===== config.mk =====
export PLATFORM = asap7
export DESIGN_NAME = uart_cmd_tx
export DESIGN_NICKNAME = d
export VERILOG_FILES = /design/src/rtl/uart_pkg.sv /design/src/rtl/uart_baud_gen.sv /design/src/rtl/uart_cmd_tx.sv
export SDC_FILE = /design/constraint.sdc
export NUM_CORES = 1
export LEC_CHECK = 0
export BUFFER_PORTS_ARGS = -buffer_cell BUFx2_ASAP7_75t_R
export CELL_PAD_IN_SITES_DETAIL_PLACEMENT = 0
export CELL_PAD_IN_SITES_GLOBAL_PLACEMENT = 1
export CORE_MARGIN = 0.5
export CORE_UTILIZATION = 48
export CORNER = WC
export DETAILED_ROUTE_END_ITERATION = 6
export PLACE_DENSITY = 0.91
export SLEW_MARGIN = 20
export SYNTH_ARGS = -nofsm -noshare
export SYNTH_HDL_FRONTEND = slang
export SYNTH_SLANG_ARGS = --single-unit

===== constraint.sdc =====
# times in ps, capacitances in fF
create_clock -name clk -period 690 [get_ports clk]
set_input_delay 207 -clock clk [delete_from_list [all_inputs] [get_ports clk]]
set_output_delay 207 -clock clk [all_outputs]
set_load 0.5 [all_outputs]

===== src/rtl/uart_pkg.sv =====
// Purpose: shared state encoding, parity-mode constants and baud divisor helper for uart_cmd_tx.
// Latency: n/a (declarations only).
// Backpressure: n/a.
package uart_pkg;

    typedef enum logic [2:0] {
        ST_IDLE   = 3'd0,
        ST_START  = 3'd1,
        ST_DATA   = 3'd2,
        ST_PARITY = 3'd3,
        ST_STOP   = 3'd4
    } state_t;

    localparam int PAR_NONE = 0;
    localparam int PAR_ODD  = 1;
    localparam int PAR_EVEN = 2;

    // Clock cycles per bit, rounded to the nearest integer.
    function automatic int baud_div(input int clk_freq, input int baud);
        return (clk_freq + baud / 2) / baud;
    endfunction

endpackage


===== src/rtl/uart_baud_gen.sv =====
// Purpose: bit-period tick generator; tick is high in the last cycle of every DIV-cycle period.
// Latency: first tick DIV cycles after clr (clr restarts the period at count 0).
// Backpressure: none; counts only while en is high.
// Ports: clk, rst_n (async active-low), en (count enable), clr (sync restart), tick (period end).
module uart_baud_gen
#(
    parameter int DIV = 434
)(
    input  logic clk,
    input  logic rst_n,
    input  logic en,
    input  logic clr,
    output logic tick
);

    localparam int CW = (DIV > 1) ? $clog2(DIV) : 1;
    localparam logic [CW-1:0] CNT_LAST = CW'(DIV - 1);

    logic [CW-1:0] cnt;

    assign tick = en && (cnt == CNT_LAST);

    always_ff @(posedge clk or negedge rst_n) begin
        if (!rst_n) begin
            cnt <= '0;
        end else if (clr) begin
            cnt <= '0;
        end else if (en) begin
            cnt <= tick ? '0 : cnt + CW'(1);
        end
    end

endmodule


===== src/rtl/uart_cmd_tx.sv =====
// Purpose: serialises a CMD_WIDTH command as CMD_WIDTH/DATA_BITS back-to-back UART frames, MS slice first.
// Latency: start bit on tx the cycle after accept; cmd_done in the last cycle of the final stop bit.
// Backpressure: cmd_rdy high only in IDLE; cmd_vld is ignored while a command is in flight.
// Ports: clk, rst_n (async active-low), cmd_in/cmd_vld/cmd_rdy (command handshake),
//        tx (serial line, idle high), busy, frame_done / cmd_done (one-cycle pulses).
module uart_cmd_tx
    import uart_pkg::*;
#(
    parameter int CLK_FREQ  = 50000000,
    parameter int BAUD      = 115200,
    parameter int CMD_WIDTH = 16,
    parameter int DATA_BITS = 8,
    parameter int PARITY    = 1,
    parameter int STOP_BITS = 1
)(
    input  logic                 clk,
    input  logic                 rst_n,
    input  logic [CMD_WIDTH-1:0] cmd_in,
    input  logic                 cmd_vld,
    output logic                 cmd_rdy,
    output logic                 tx,
    output logic                 busy,
    output logic                 frame_done,
    output logic                 cmd_done
);

    localparam int BAUD_DIV   = baud_div(CLK_FREQ, BAUD);
    localparam int NUM_FRAMES = CMD_WIDTH / DATA_BITS;
    localparam int BCW        = $clog2(DATA_BITS);
    localparam int FCW        = (NUM_FRAMES > 1) ? $clog2(NUM_FRAMES) : 1;
    localparam logic [BCW-1:0] BIT_LAST = BCW'(DATA_BITS - 1);
    localparam logic [FCW-1:0] FRM_LAST = FCW'(NUM_FRAMES - 1);

    if ((CMD_WIDTH % DATA_BITS) != 0) begin : g_bad_width
        $error("uart_cmd_tx: CMD_WIDTH must be a multiple of DATA_BITS");
    end
    if (DATA_BITS < 5 || DATA_BITS > 9) begin : g_bad_data_bits
        $error("uart_cmd_tx: DATA_BITS must be 5..9");
    end
    if (BAUD_DIV < 2) begin : g_bad_div
        $error("uart_cmd_tx: CLK_FREQ/BAUD must be at least 2");
    end
    if (PARITY < 0 || PARITY > 2) begin : g_bad_parity
        $error("uart_cmd_tx: PARITY must be 0, 1 or 2");
    end
    if (STOP_BITS != 1 && STOP_BITS != 2) begin : g_bad_stop
        $error("uart_cmd_tx: STOP_BITS must be 1 or 2");
    end

    state_t               state, state_nxt;
    logic [CMD_WIDTH-1:0] cmd_q, cmd_nxt;
    logic [BCW-1:0]       bit_cnt, bit_nxt;
    logic [FCW-1:0]       frm_cnt, frm_nxt;
    logic                 stop_cnt, stop_nxt;
    logic                 tx_nxt;
    logic                 tick;
    logic                 accept;
    logic                 start_entry;
    logic                 last_stop;
    logic [DATA_BITS-1:0] slice;
    logic                 par_bit;

    // The captured command is shifted up one slice per frame, so the frame
    // being sent is always the top DATA_BITS of cmd_q.
    assign slice       = cmd_q[CMD_WIDTH-1 -: DATA_BITS];
    assign par_bit     = (PARITY == PAR_ODD) ? ~^slice : ^slice;
    assign cmd_rdy     = (state == ST_IDLE);
    assign busy        = (state != ST_IDLE);
    assign accept      = cmd_vld && cmd_rdy;
    assign last_stop   = (STOP_BITS == 1) || stop_cnt;
    assign frame_done  = (state == ST_STOP) && tick && last_stop;
    assign cmd_done    = frame_done && (frm_cnt == FRM_LAST);
    assign start_entry = (state_nxt == ST_START) && (state != ST_START);

    uart_baud_gen #(
        .DIV (BAUD_DIV)
    ) u_baud_gen (
        .clk   (clk),
        .rst_n (rst_n),
        .en    (busy),
        .clr   (start_entry),
        .tick  (tick)
    );

    always_comb begin
        state_nxt = state;
        cmd_nxt   = cmd_q;
        bit_nxt   = bit_cnt;
        frm_nxt   = frm_cnt;
        stop_nxt  = stop_cnt;
        tx_nxt    = 1'b1;

        unique case (state)
            ST_IDLE: begin
                if (accept) begin
                    state_nxt = ST_START;
                    cmd_nxt   = cmd_in;
                    bit_nxt   = '0;
                    frm_nxt   = '0;
                end
            end
            ST_START: begin
                if (tick) state_nxt = ST_DATA;
            end
            ST_DATA: begin
                if (tick) begin
                    if (bit_cnt == BIT_LAST) begin
                        state_nxt = (PARITY != PAR_NONE) ? ST_PARITY : ST_STOP;
                        stop_nxt  = 1'b0;
                    end else begin
                        bit_nxt = bit_cnt + BCW'(1);
                    end
                end
            end
            ST_PARITY: begin
                if (tick) begin
                    state_nxt = ST_STOP;
                    stop_nxt  = 1'b0;
                end
            end
            ST_STOP: begin
                if (tick) begin
                    if (!last_stop) begin
                        stop_nxt = 1'b1;
                    end else if (frm_cnt == FRM_LAST) begin
                        state_nxt = ST_IDLE;
                        frm_nxt   = '0;
                    end else begin
                        state_nxt = ST_START;
                        frm_nxt   = frm_cnt + FCW'(1);
                        bit_nxt   = '0;
                        cmd_nxt   = cmd_q << DATA_BITS;
                    end
                end
            end
            default: state_nxt = ST_IDLE;
        endcase

        // tx is registered from the next-state view so the line never glitches.
        // cmd_q only changes on the way into START, so slice is valid for DATA/PARITY.
        unique case (state_nxt)
            ST_START:  tx_nxt = 1'b0;
            ST_DATA:   tx_nxt = slice[bit_nxt];
            ST_PARITY: tx_nxt = par_bit;
            default:   tx_nxt = 1'b1;
        endcase
    end

    always_ff @(posedge clk or negedge rst_n) begin
        if (!rst_n) begin
            state    <= ST_IDLE;
            cmd_q    <= '0;
            bit_cnt  <= '0;
            frm_cnt  <= '0;
            stop_cnt <= 1'b0;
            tx       <= 1'b1;
        end else begin
            state    <= state_nxt;
            cmd_q    <= cmd_nxt;
            bit_cnt  <= bit_nxt;
            frm_cnt  <= frm_nxt;
            stop_cnt <= stop_nxt;
            tx       <= tx_nxt;
        end
    end

endmodule


==> metrics.txt, run 1 <==
status=finished clean; min-delay src=cmd_q[15]; n_diodes=0; die area=83.89 um^2; post-synthesis register bit count=33; worst slew pin tran=227.5 ps; Netlist Area Pre-Place=31.96 um^2; Max Fclk=1542 MHz; max incr delay on CP=109 ps; Worst-path clk slew=57 ps; detailed-route via count=2233; CTS H-Tree Depth=2; clock skew=8.005 ps; worst-path fanout max=4; Detail Placement HPWL=389.7 um; LEAKAGE=353.6 nW; crit path from=u_baud_gen.cnt[6]; Final Critical Period=648.7 ps; total CTS buffers=5; Fin Setup TNS=0 ps; DIE HEIGHT=9.159 um; Syn. warnings=1; Cells after DPL=332; RSZ-0062 raised after global routing=false; CTS Hold Bufs=0; RR Startpoint=state[0]; Worst slew margin=0.2890; Clk Latency, worst-skew pair=79 ps; largest net degree at the start of global routing=34; slowest CP cell=DFFASRHQNx1; Core Region=65.61 um^2; vias per cell=6.510; most numerous cell in the Yosys netlist=DFFASRHQNx1; Crit Path Class=reg2out; IO Pins=24; Total Power=0.0001489 W; final hold vios=0; FP Rows=30; Max IR drop VDD=0.001028 V; sequential area share after synthesis=0.3914; Synth area leader=DFFASRHQNx1; period utilisation layout=0.9402; Async S/R FF share, synth=1.000; grt ovf=0; r2r worst-path depth=8; DR iter-0 viols=30; number of max-cap violations=0; Initial Util=0.4871; clk sink count=33; Synth Flop Type=DFFASRHQNx1; Die Span X=9.159 um; fraction of layout cells with a size suffix above 1=0.3039; synth cell count leaders=DFFASRHQNx1 (33), INVx1 (28), AO21x1 (22); Final ANT Viol Nets=0; Final Setup Violations=0; CP arrival=442 ps; kind of end point of the critical path=output pin; critical path launch point type=flip-flop; final worst slack=41.29 ps; first drt pass iteration count=4; vias in the first global route=2051; clock buffer depth=2; synthesized area per cell=0.1390 um^2; Tot GR Track Use=0.08081; Hold Crit Class=reg2reg; ranking of synthesized cells by area=DFFASRHQNx1 (39%), AO21x1 (6.0%), XNOR2x2 (4.5%); Worst EP required=483 ps; crit-path cells=INVx2 -> OR4x1 -> OR3x2 -> NOR2x1 -> AND2x2 -> BUFx2; top cell type's share of synthesized area=0.3914; TritonCTS clock tree=built; DR WL/cell=1.598 um; Filler cells=355; # DRC=0; port bufs=23; final design utilization=0.5547; Layout area overhead=13.87%; GP Congestion=0.5553; pre-CTS WS=92.05 ps; Hold Crit Depth=1; Slew Viols, Final=0; Post-Route WL=548 um; root buffer cell=BUFx2; nets@finish=301; PwrDens=4090 nW/um^2; Post-Layout Cell Count=343; post-synthesis cell count=230; Yosys cell types=38; first-pass GRT wire length=885 um
-- per-layer routing --
| layer | vias up | global-route usage | wire length, um |
|---|---|---|---|
| M1 | 868 | - | - |
| M2 | 1246 | 0.1895 | 214 |
| M3 | 97 | 0.1608 | 282 |
| M4 | 22 | 0.01871 | 34 |
| M5 | 0 | 0.02503 | 16 |
| M6 | 0 | 0 | 0 |
| M7 | - | 0 | 0 |
-- logic make-up after synthesis --
kind of cell	after synthesis	synth area share
XOR/XNOR	9	0.04516
AO/OA/AOI/OAI	66	0.2427
flip-flops	33	0.3914
AND/OR/NAND/NOR	75	0.2286
other	1	0.001369
buffers and inverters	46	0.09078
-- placed cells by master, fill, tap and decap left out, types with 7 or more instances in the layout --
master / netlist / routed
OR3x1: 8 / 7
INVx1: 28 / 28
NOR2x1: 9 / 9
TIEHIx1: 1 / 33
OA211x2: 9 / 9
BUFx2: 11 / 34
AOI21x1: 9 / 9
NAND2x1: 12 / 12
XNOR2x2: 9 / 9
DFFASRHQNx1: 33 / 33
AO21x1: 22 / 22
AND3x1: 14 / 14
-- per-stage QoR --
| stage | instance area, um^2 | hold WS [ps] |
|---|---|---|
| finish | 36.39 | 93.42 |
| global route | 36.39 | 98.47 |
| CTS | 36.23 | 94.07 |
| detailed placement | 35.53 | 96.04 |
| global placement | 35.53 | 95.00 |
| floorplan | 33.36 | 88.93 |
-- area by class of cell --
cell class                      instances  area, um^2  share of cell area
Multi-Input combinational cell        150       16.52              0.4539
Sequential cell                        33       12.51              0.3437
Timing Repair Buffer                   29       2.114             0.05809
Tap cell                               60       1.750             0.04808
Tie cell                               33       1.443             0.03966
Inverter                               30       1.429             0.03926
Clock buffer                            5      0.3645             0.01002
Clock inverter                          3      0.2624            0.007212
-- sequential cells by signal (all words and copies together), names as in the netlist --
signal / cells
bit_cnt: 3
cmd_q: 16
frm_cnt: 1
state: 3
tx: 1
u_baud_gen.cnt: 9
-- worst paths after layout --
kind,slack (ps),endpoint
setup reg to reg,98,tx
min in group asynchronous,162,state[2]
hold reg to reg,93,cmd_q[15]
hold / removal,93,cmd_q[15]
max in group asynchronous,426,tx
setup / recovery,41,cmd_done
-- report_power, final --
part           internal (W)  switching [W]
clock            0.00000775      0.0000173
combinational     0.0000334      0.0000234
sequential        0.0000539      0.0000127
total             0.0000951      0.0000534
-- what timing repair did --
item                       in CTS  in global routing
setup buffers                   1                  2
gates resized for setup         0                  1
cloned                          0                  0
setup endpoints to repair       1                  1
pin swaps                       0                  1
-- critical path, delay by kind of cell (launching register included) --
| family | cells | cell delay, ps |
|---|---|---|
| simple gates | 4 | 209 |
| flops | 1 | 109 |
| buf+inv | 2 | 45 |
Note: power is estimated with default switching activity, not from simulation.
==> run 2: changes to the inputs <==
Settings changed: ABC_CLOCK_PERIOD_IN_PS set to 690, REMOVE_ABC_BUFFERS set to 1.
==> run 2 against run 1 <==
Against the previous run:
- clock power hardly changed
- via count is 0.13% higher
- critical path depth is 1 lower
- worst setup slack worse by 20 ps
- fmax is 3.0% lower
- critical path type unchanged
- worst hold slack worse by 0.19 ps
- global-route usage is 0.19 points lower
- first-iteration DRC count is 67% higher
==> metrics.txt, run 2 (same netlist as run 1, synthesis figures left out) <==
Cells after DPL=333 (+0.30%); crit-path cells=OR4x1 -> OR3x2 -> NOR2x1 -> AND2x2 -> BUFx2; PwrDens=4074 nW/um^2 (-0.40%); TritonCTS clock tree=built; part of the power in registers=0.449 (about the same); clock buffer depth=2 (unchanged); detailed-route via count=2236 (+0.13%); clk sink count=33 (unchanged); Slew Viols, Final=0 (unchanged); max incr delay on CP=124 ps (+15 ps); period utilisation layout=0.9694 (+0.02923); port bufs=23 (unchanged); Layout area overhead=14.10%; DR iter-0 viols=50 (+67%); GRT busiest layer=M2; commonest non-fill, non-tap cells in the layout=BUFx2 (35), DFFASRHQNx1 (33), TIEHIx1 (33); Final ANT Viol Nets=0 (unchanged); Internal Pwr Total=0.00009766 W (+2.7%); first-pass GRT wire length=873 um (-1.4%); RR Startpoint=state[0]; pre-CTS WS=96.93 ps (+4.887 ps); Biggest register=cmd_q; M4 Use GR=0.01871 (unchanged); clock skew=7.738 ps (-0.2669 ps); DR WL/cell=1.536 um (-3.8%); Hold Worst Slack=93.23 ps (-0.1859 ps); n_diodes=0 (unchanged); Final Critical Period=668.9 ps (+20.17 ps); Crit Path Class=reg2out; nets@finish=302 (+0.33%); final worst slack=21.12 ps (-20.17 ps); M2 Track Usage GR=0.1836 (-0.005955); Max IR drop VDD=0.0009943 V (-3.3%); RSZ-0062 raised after global routing=false; part of the power in combinational logic=0.381 (-0.003); Post-Route WL=527 um (-3.8%); Worst-path clk slew=49 ps (-8 ps); Tot GR Track Use=0.07888 (-0.001926); Largest regs=cmd_q (16), u_baud_gen.cnt (9); CP arrival=462 ps (+20 ps); Max Fclk=1495 MHz (-3.0%); DIE HEIGHT=9.159 um (unchanged); CTS H-Tree Depth=2 (unchanged); slowest CP cell=DFFASRHQNx1; Filler cells=348 (-2.0%); Post-Layout Cell Count=343 (unchanged); Fin Setup TNS=0 ps (unchanged); area of the multi-input gates=16.52 um^2 (unchanged); min-delay src=cmd_q[9]; vias per cell=6.519 (+0.13%); IO Pins=24 (unchanged); RR Endpoint=tx; vias in the first global route=2023 (-1.4%); Hold Crit Class=reg2reg; GP Congestion=0.5515 (-0.68%); largest net degree at the start of global routing=25 (-26%); FP Rows=30 (unchanged); fraction of layout cells with a size suffix above 1=0.3039 (unchanged); root buffer cell=BUFx2; critical path's top delay family=simple AND/OR/NAND/NOR gates; # DRC=0 (unchanged); Clk Latency, worst-skew pair=77 ps (-3 ps); Buf+Inv Stages, Crit Path=1 (-1); Final Setup Violations=0 (unchanged); critical path launch point type=flip-flop; Worst EP required=483 ps (about the same); clock share of power=0.170 (+0.002); Initial Util=0.4871 (unchanged); NetSw=0.00005055 W (-5.3%); first drt pass iteration count=4 (unchanged); R2R setup slack=102 ps (+4 ps); Hold Crit Depth=1 (unchanged); max reg flops=16 (unchanged); CTS Hold Bufs=0 (unchanged); r2r worst-path depth=8 (unchanged); Core Region=65.61 um^2 (unchanged); most common cell after layout, fill and taps aside=BUFx2; Sequential Area=12.51 um^2 (unchanged); Hold EP=cmd_q[9]; Detail Placement HPWL=383 um (-1.7%); total CTS buffers=5 (unchanged); grt ovf=0 (unchanged); Global Route M3 Usage=0.1571 (-0.003679); Die Span X=9.159 um (unchanged); kind of end point of the critical path=output pin; status=finished clean; Sw Ratio=0.3403 (-0.01849); Worst slew margin=0.5138 (+0.2249); worst-path fanout max=8 (+4); worst slew pin tran=155.6 ps (-71.96 ps); final hold vios=0 (unchanged); die area=83.89 um^2 (unchanged); LEAKAGE=355.0 nW (+0.38%); number of max-cap violations=0 (unchanged)
==> run 2: worst register-to-register path: stages, from the launching register on <==
cell         delay [ps]
DFFASRHQNx1         132
AND3x1              108
INVx8                27
OR2x6                51
AND2x4               32
AO21x1               68
NAND3x1              49
AO33x2               52
OA31x2               42
==> run 2: layer usage <==
metal	vias to the layer above	wire length (um)	share of wire
M1	869	-	-
M2	1224	203	0.39
M3	120	265	0.50
M4	23	41	0.078
M5	0	17	0.032
M6	0	0	0
M7	-	0	0
==> run 2: layout make-up <==
cell class | count | share of cell area
clock buffers | 6 | 0.01479
flip-flops and latches | 33 | 0.3431
well taps | 60 | 0.04798
multi-input cells | 150 | 0.4530
tie cells | 33 | 0.03958
clock inverters | 1 | 0.002399
inverters | 30 | 0.03918
repair buffers | 30 | 0.05998
==> run 2: stage by stage <==
| stage | area [um^2] | util | power [W] |
|---|---|---|---|
| floorplan | 31.89 | - | 0.0001152 |
| global placement | 35.60 | 0.5427 | 0.0001226 |
| detailed placement | 35.60 | 0.5427 | 0.0001233 |
| CTS | 36.23 | 0.5522 | 0.0001478 |
| global route | 36.46 | 0.5558 | 0.0001539 |
| finish | 36.46 | 0.5558 | 0.0001486 |
==> run 2: repair_timing <==
item                                    4_1_cts  5_1_grt
endpoints found under the setup margin        0        1
setup buffers                                 0        3
gates resized for setup                       0        1
==> run 2: worst max path at each step <==
stage | slack, ps | cells past startpoint | start | endpoint
floorplan | 118 | 8 | state[2] | tx
global placement | 101 | 5 | u_baud_gen.cnt[5] | cmd_done
detailed placement | 97 | 5 | u_baud_gen.cnt[5] | cmd_done
CTS | 1 | 5 | u_baud_gen.cnt[5] | cmd_done
global route | 4 | 6 | u_baud_gen.cnt[2] | cmd_done
finish | 21 | 5 | u_baud_gen.cnt[5] | cmd_done
==> run 2: power groups by stage <==
| stage | Combinational [W] | Sequential (W) | Clock, W |
|---|---|---|---|
| 4_1_cts | 0.0000554 | 0.0000669 | 0.0000255 |
| 2_1_floorplan | 0.0000489 | 0.0000663 | 0 |
| 6_report | 0.0000566 | 0.0000667 | 0.0000253 |
| 3_3_place_gp | 0.0000548 | 0.0000679 | 0 |
| 5_1_grt | 0.0000595 | 0.0000678 | 0.0000266 |
| 3_5_place_dp | 0.0000552 | 0.0000680 | 0 |
==> run 3: changes to the inputs <==
Settings changed: GPL_TIMING_DRIVEN set to 0, PLACE_DENSITY 0.91 to 0.78.
==> run 3 against run 2 <==
Against the previous run:
- final area decreased by 0.16%
- flip-flop and latch count unchanged
- sequential power decreased by 2%
- critical path type unchanged
- register-to-register slack got worse by 36 ps
- total power increased by 1.7%
- combinational power increased by 4.6%
- count of clock-buffer cells in the layout increased by 1
==> metrics.txt, run 3 (same netlist as run 1, synthesis figures left out) <==
crit-path cells=INVx2 -> OR4x1 -> OR3x2 -> NOR2x1 -> AND2x2 -> BUFx2; number of max-cap violations=0 (unchanged); max reg flops=16 (unchanged); clock share of power=0.175 (+0.005); CTS H-Tree Depth=2 (unchanged); Initial Util=0.4871 (unchanged); worst slew pin tran=224.9 ps (+69.31 ps); Hold Crit Class=reg2reg; critical path's top delay family=simple AND/OR/NAND/NOR gates; most common cell after layout, fill and taps aside=BUFx2; commonest non-fill, non-tap cells in the layout=BUFx2 (34), DFFASRHQNx1 (33), TIEHIx1 (33); PwrDens=4152 nW/um^2 (+1.9%); Max IR drop VDD=0.0009881 V (-0.63%); Largest regs=cmd_q (16), u_baud_gen.cnt (9); IO Pins=24 (unchanged); Core Region=65.61 um^2 (unchanged); Final Critical Period=671.5 ps (+2.586 ps); DIE HEIGHT=9.159 um (unchanged); Sw Ratio=0.3378 (-0.002476); largest net degree at the start of global routing=34 (+36%); slowest CP cell=DFFASRHQNx1; part of the power in combinational logic=0.392 (+0.011); Crit Path Class=reg2out; Hold Worst Slack=92.70 ps (-0.5336 ps); period utilisation layout=0.9731 (+0.003748); CP arrival=464 ps (+3 ps); Worst EP required=483 ps (about the same); Slew Viols, Final=0 (unchanged); TritonCTS clock tree=built; die area=83.89 um^2 (unchanged); root buffer cell=BUFx2; # DRC=0 (unchanged); clock skew=8.753 ps (+1.015 ps); Tot GR Track Use=0.08041 (+0.001532); grt ovf=0 (unchanged); LEAKAGE=352.6 nW (-0.67%); vias per cell=6.450 (-1.1%); Post-Route WL=526 um (-0.19%); status=finished clean; RSZ-0062 raised after global routing=false; worst-path fanout max=8 (unchanged); Layout area overhead=13.92%; Final ANT Viol Nets=0 (unchanged); Clk Latency, worst-skew pair=77 ps (about the same); Internal Pwr Total=0.00009974 W (+2.1%); total CTS buffers=5 (unchanged); Total Power=0.0001511 W (+1.7%); vias in the first global route=1984 (-1.9%); final hold vios=0 (unchanged); n_diodes=0 (unchanged); Max Fclk=1489 MHz (-0.39%); Final Setup Violations=0 (unchanged); GP Congestion=0.5143 (-6.7%); Worst slew margin=0.2972 (-0.2166); clock buffer depth=2 (unchanged); kind of end point of the critical path=output pin; critical path launch point type=flip-flop; NetSw=0.00005105 W (+1.0%); first drt pass iteration count=2 (-2); part of the power in registers=0.434 (-0.015); detailed-route via count=2206 (-1.3%); clk sink count=33 (unchanged); Fin Setup TNS=0 ps (unchanged); Worst-path clk slew=46 ps (-3 ps); fraction of layout cells with a size suffix above 1=0.3014 (-0.002468); Biggest register=cmd_q; Detail Placement HPWL=367.9 um (-3.9%); DR iter-0 viols=44 (-12%); nets@finish=300 (-0.66%); max incr delay on CP=107 ps (-17 ps); FP Rows=30 (unchanged); Die Span X=9.159 um (unchanged); DR WL/cell=1.538 um (+0.10%); first-pass GRT wire length=875 um (+0.23%); Buf+Inv Stages, Crit Path=2 (+1); port bufs=23 (unchanged)
[run 3: path summary, 6_finish.rpt]
kind / from / end / slack (ps) / cells after the start
worst max-delay path: u_baud_gen.cnt[6] / cmd_done / 19 / 6
worst min-delay path: cmd_q[9] / cmd_q[9] / 93 / 1
worst max register to register: state[2] / tx / 66 / 8
worst min register to register: cmd_q[9] / cmd_q[9] / 93 / 1
max in group asynchronous: rst_n / tx / 420 / 1
min in group asynchronous: rst_n / cmd_q[1] / 165 / 1
[run 3: what timing repair did]
action,CTS,global route
hold buffers,0,0
resized for setup,1,1
endpoints found under the setup margin,1,1
setup buffers,1,4
endpoints found under the hold margin,0,0
[run 3: metal layers]
metal  global-route usage  wire, um  vias up
M1                      -         -      866
M3                 0.1645       267       77
M6                      0         0        0
M5                0.02402        13        0
M7                      0         0        -
M2                 0.1845       220     1243
M4                0.01823        24       20
[run 3: cell type report]
cell class / instances / area, um^2
multi-input cells: 150 / 16.55
well taps: 60 / 1.750
fillers: 402 / 29.20
tie cells: 33 / 1.443
clock inverters: 1 / 0.07290
flip-flops and latches: 33 / 12.51
clock buffers: 7 / 0.6124
inverters: 30 / 1.429
repair buffers: 28 / 2.041
[run 3: power by group through the flow]
stage          Combinational, W  Sequential, W  Clock [W]
3_3_place_gp          0.0000546      0.0000681          0
2_1_floorplan         0.0000489      0.0000663          0
4_1_cts               0.0000560      0.0000666  0.0000266
6_report              0.0000592      0.0000655  0.0000264
5_1_grt               0.0000624      0.0000667  0.0000279
3_5_place_dp          0.0000549      0.0000683          0
[run 3: metrics by stage]
step                      utilization  area (um^2)  cells  setup slack (ps)
after floorplan                     -        31.89    246             118.2
after global placement         0.5382        35.31    329             73.00
after detailed placement       0.5382        35.31    329             72.71
after CTS                      0.5502        36.10    338             2.558
after global routing           0.5549        36.41    342            0.2144
final                          0.5549        36.41    342             18.54
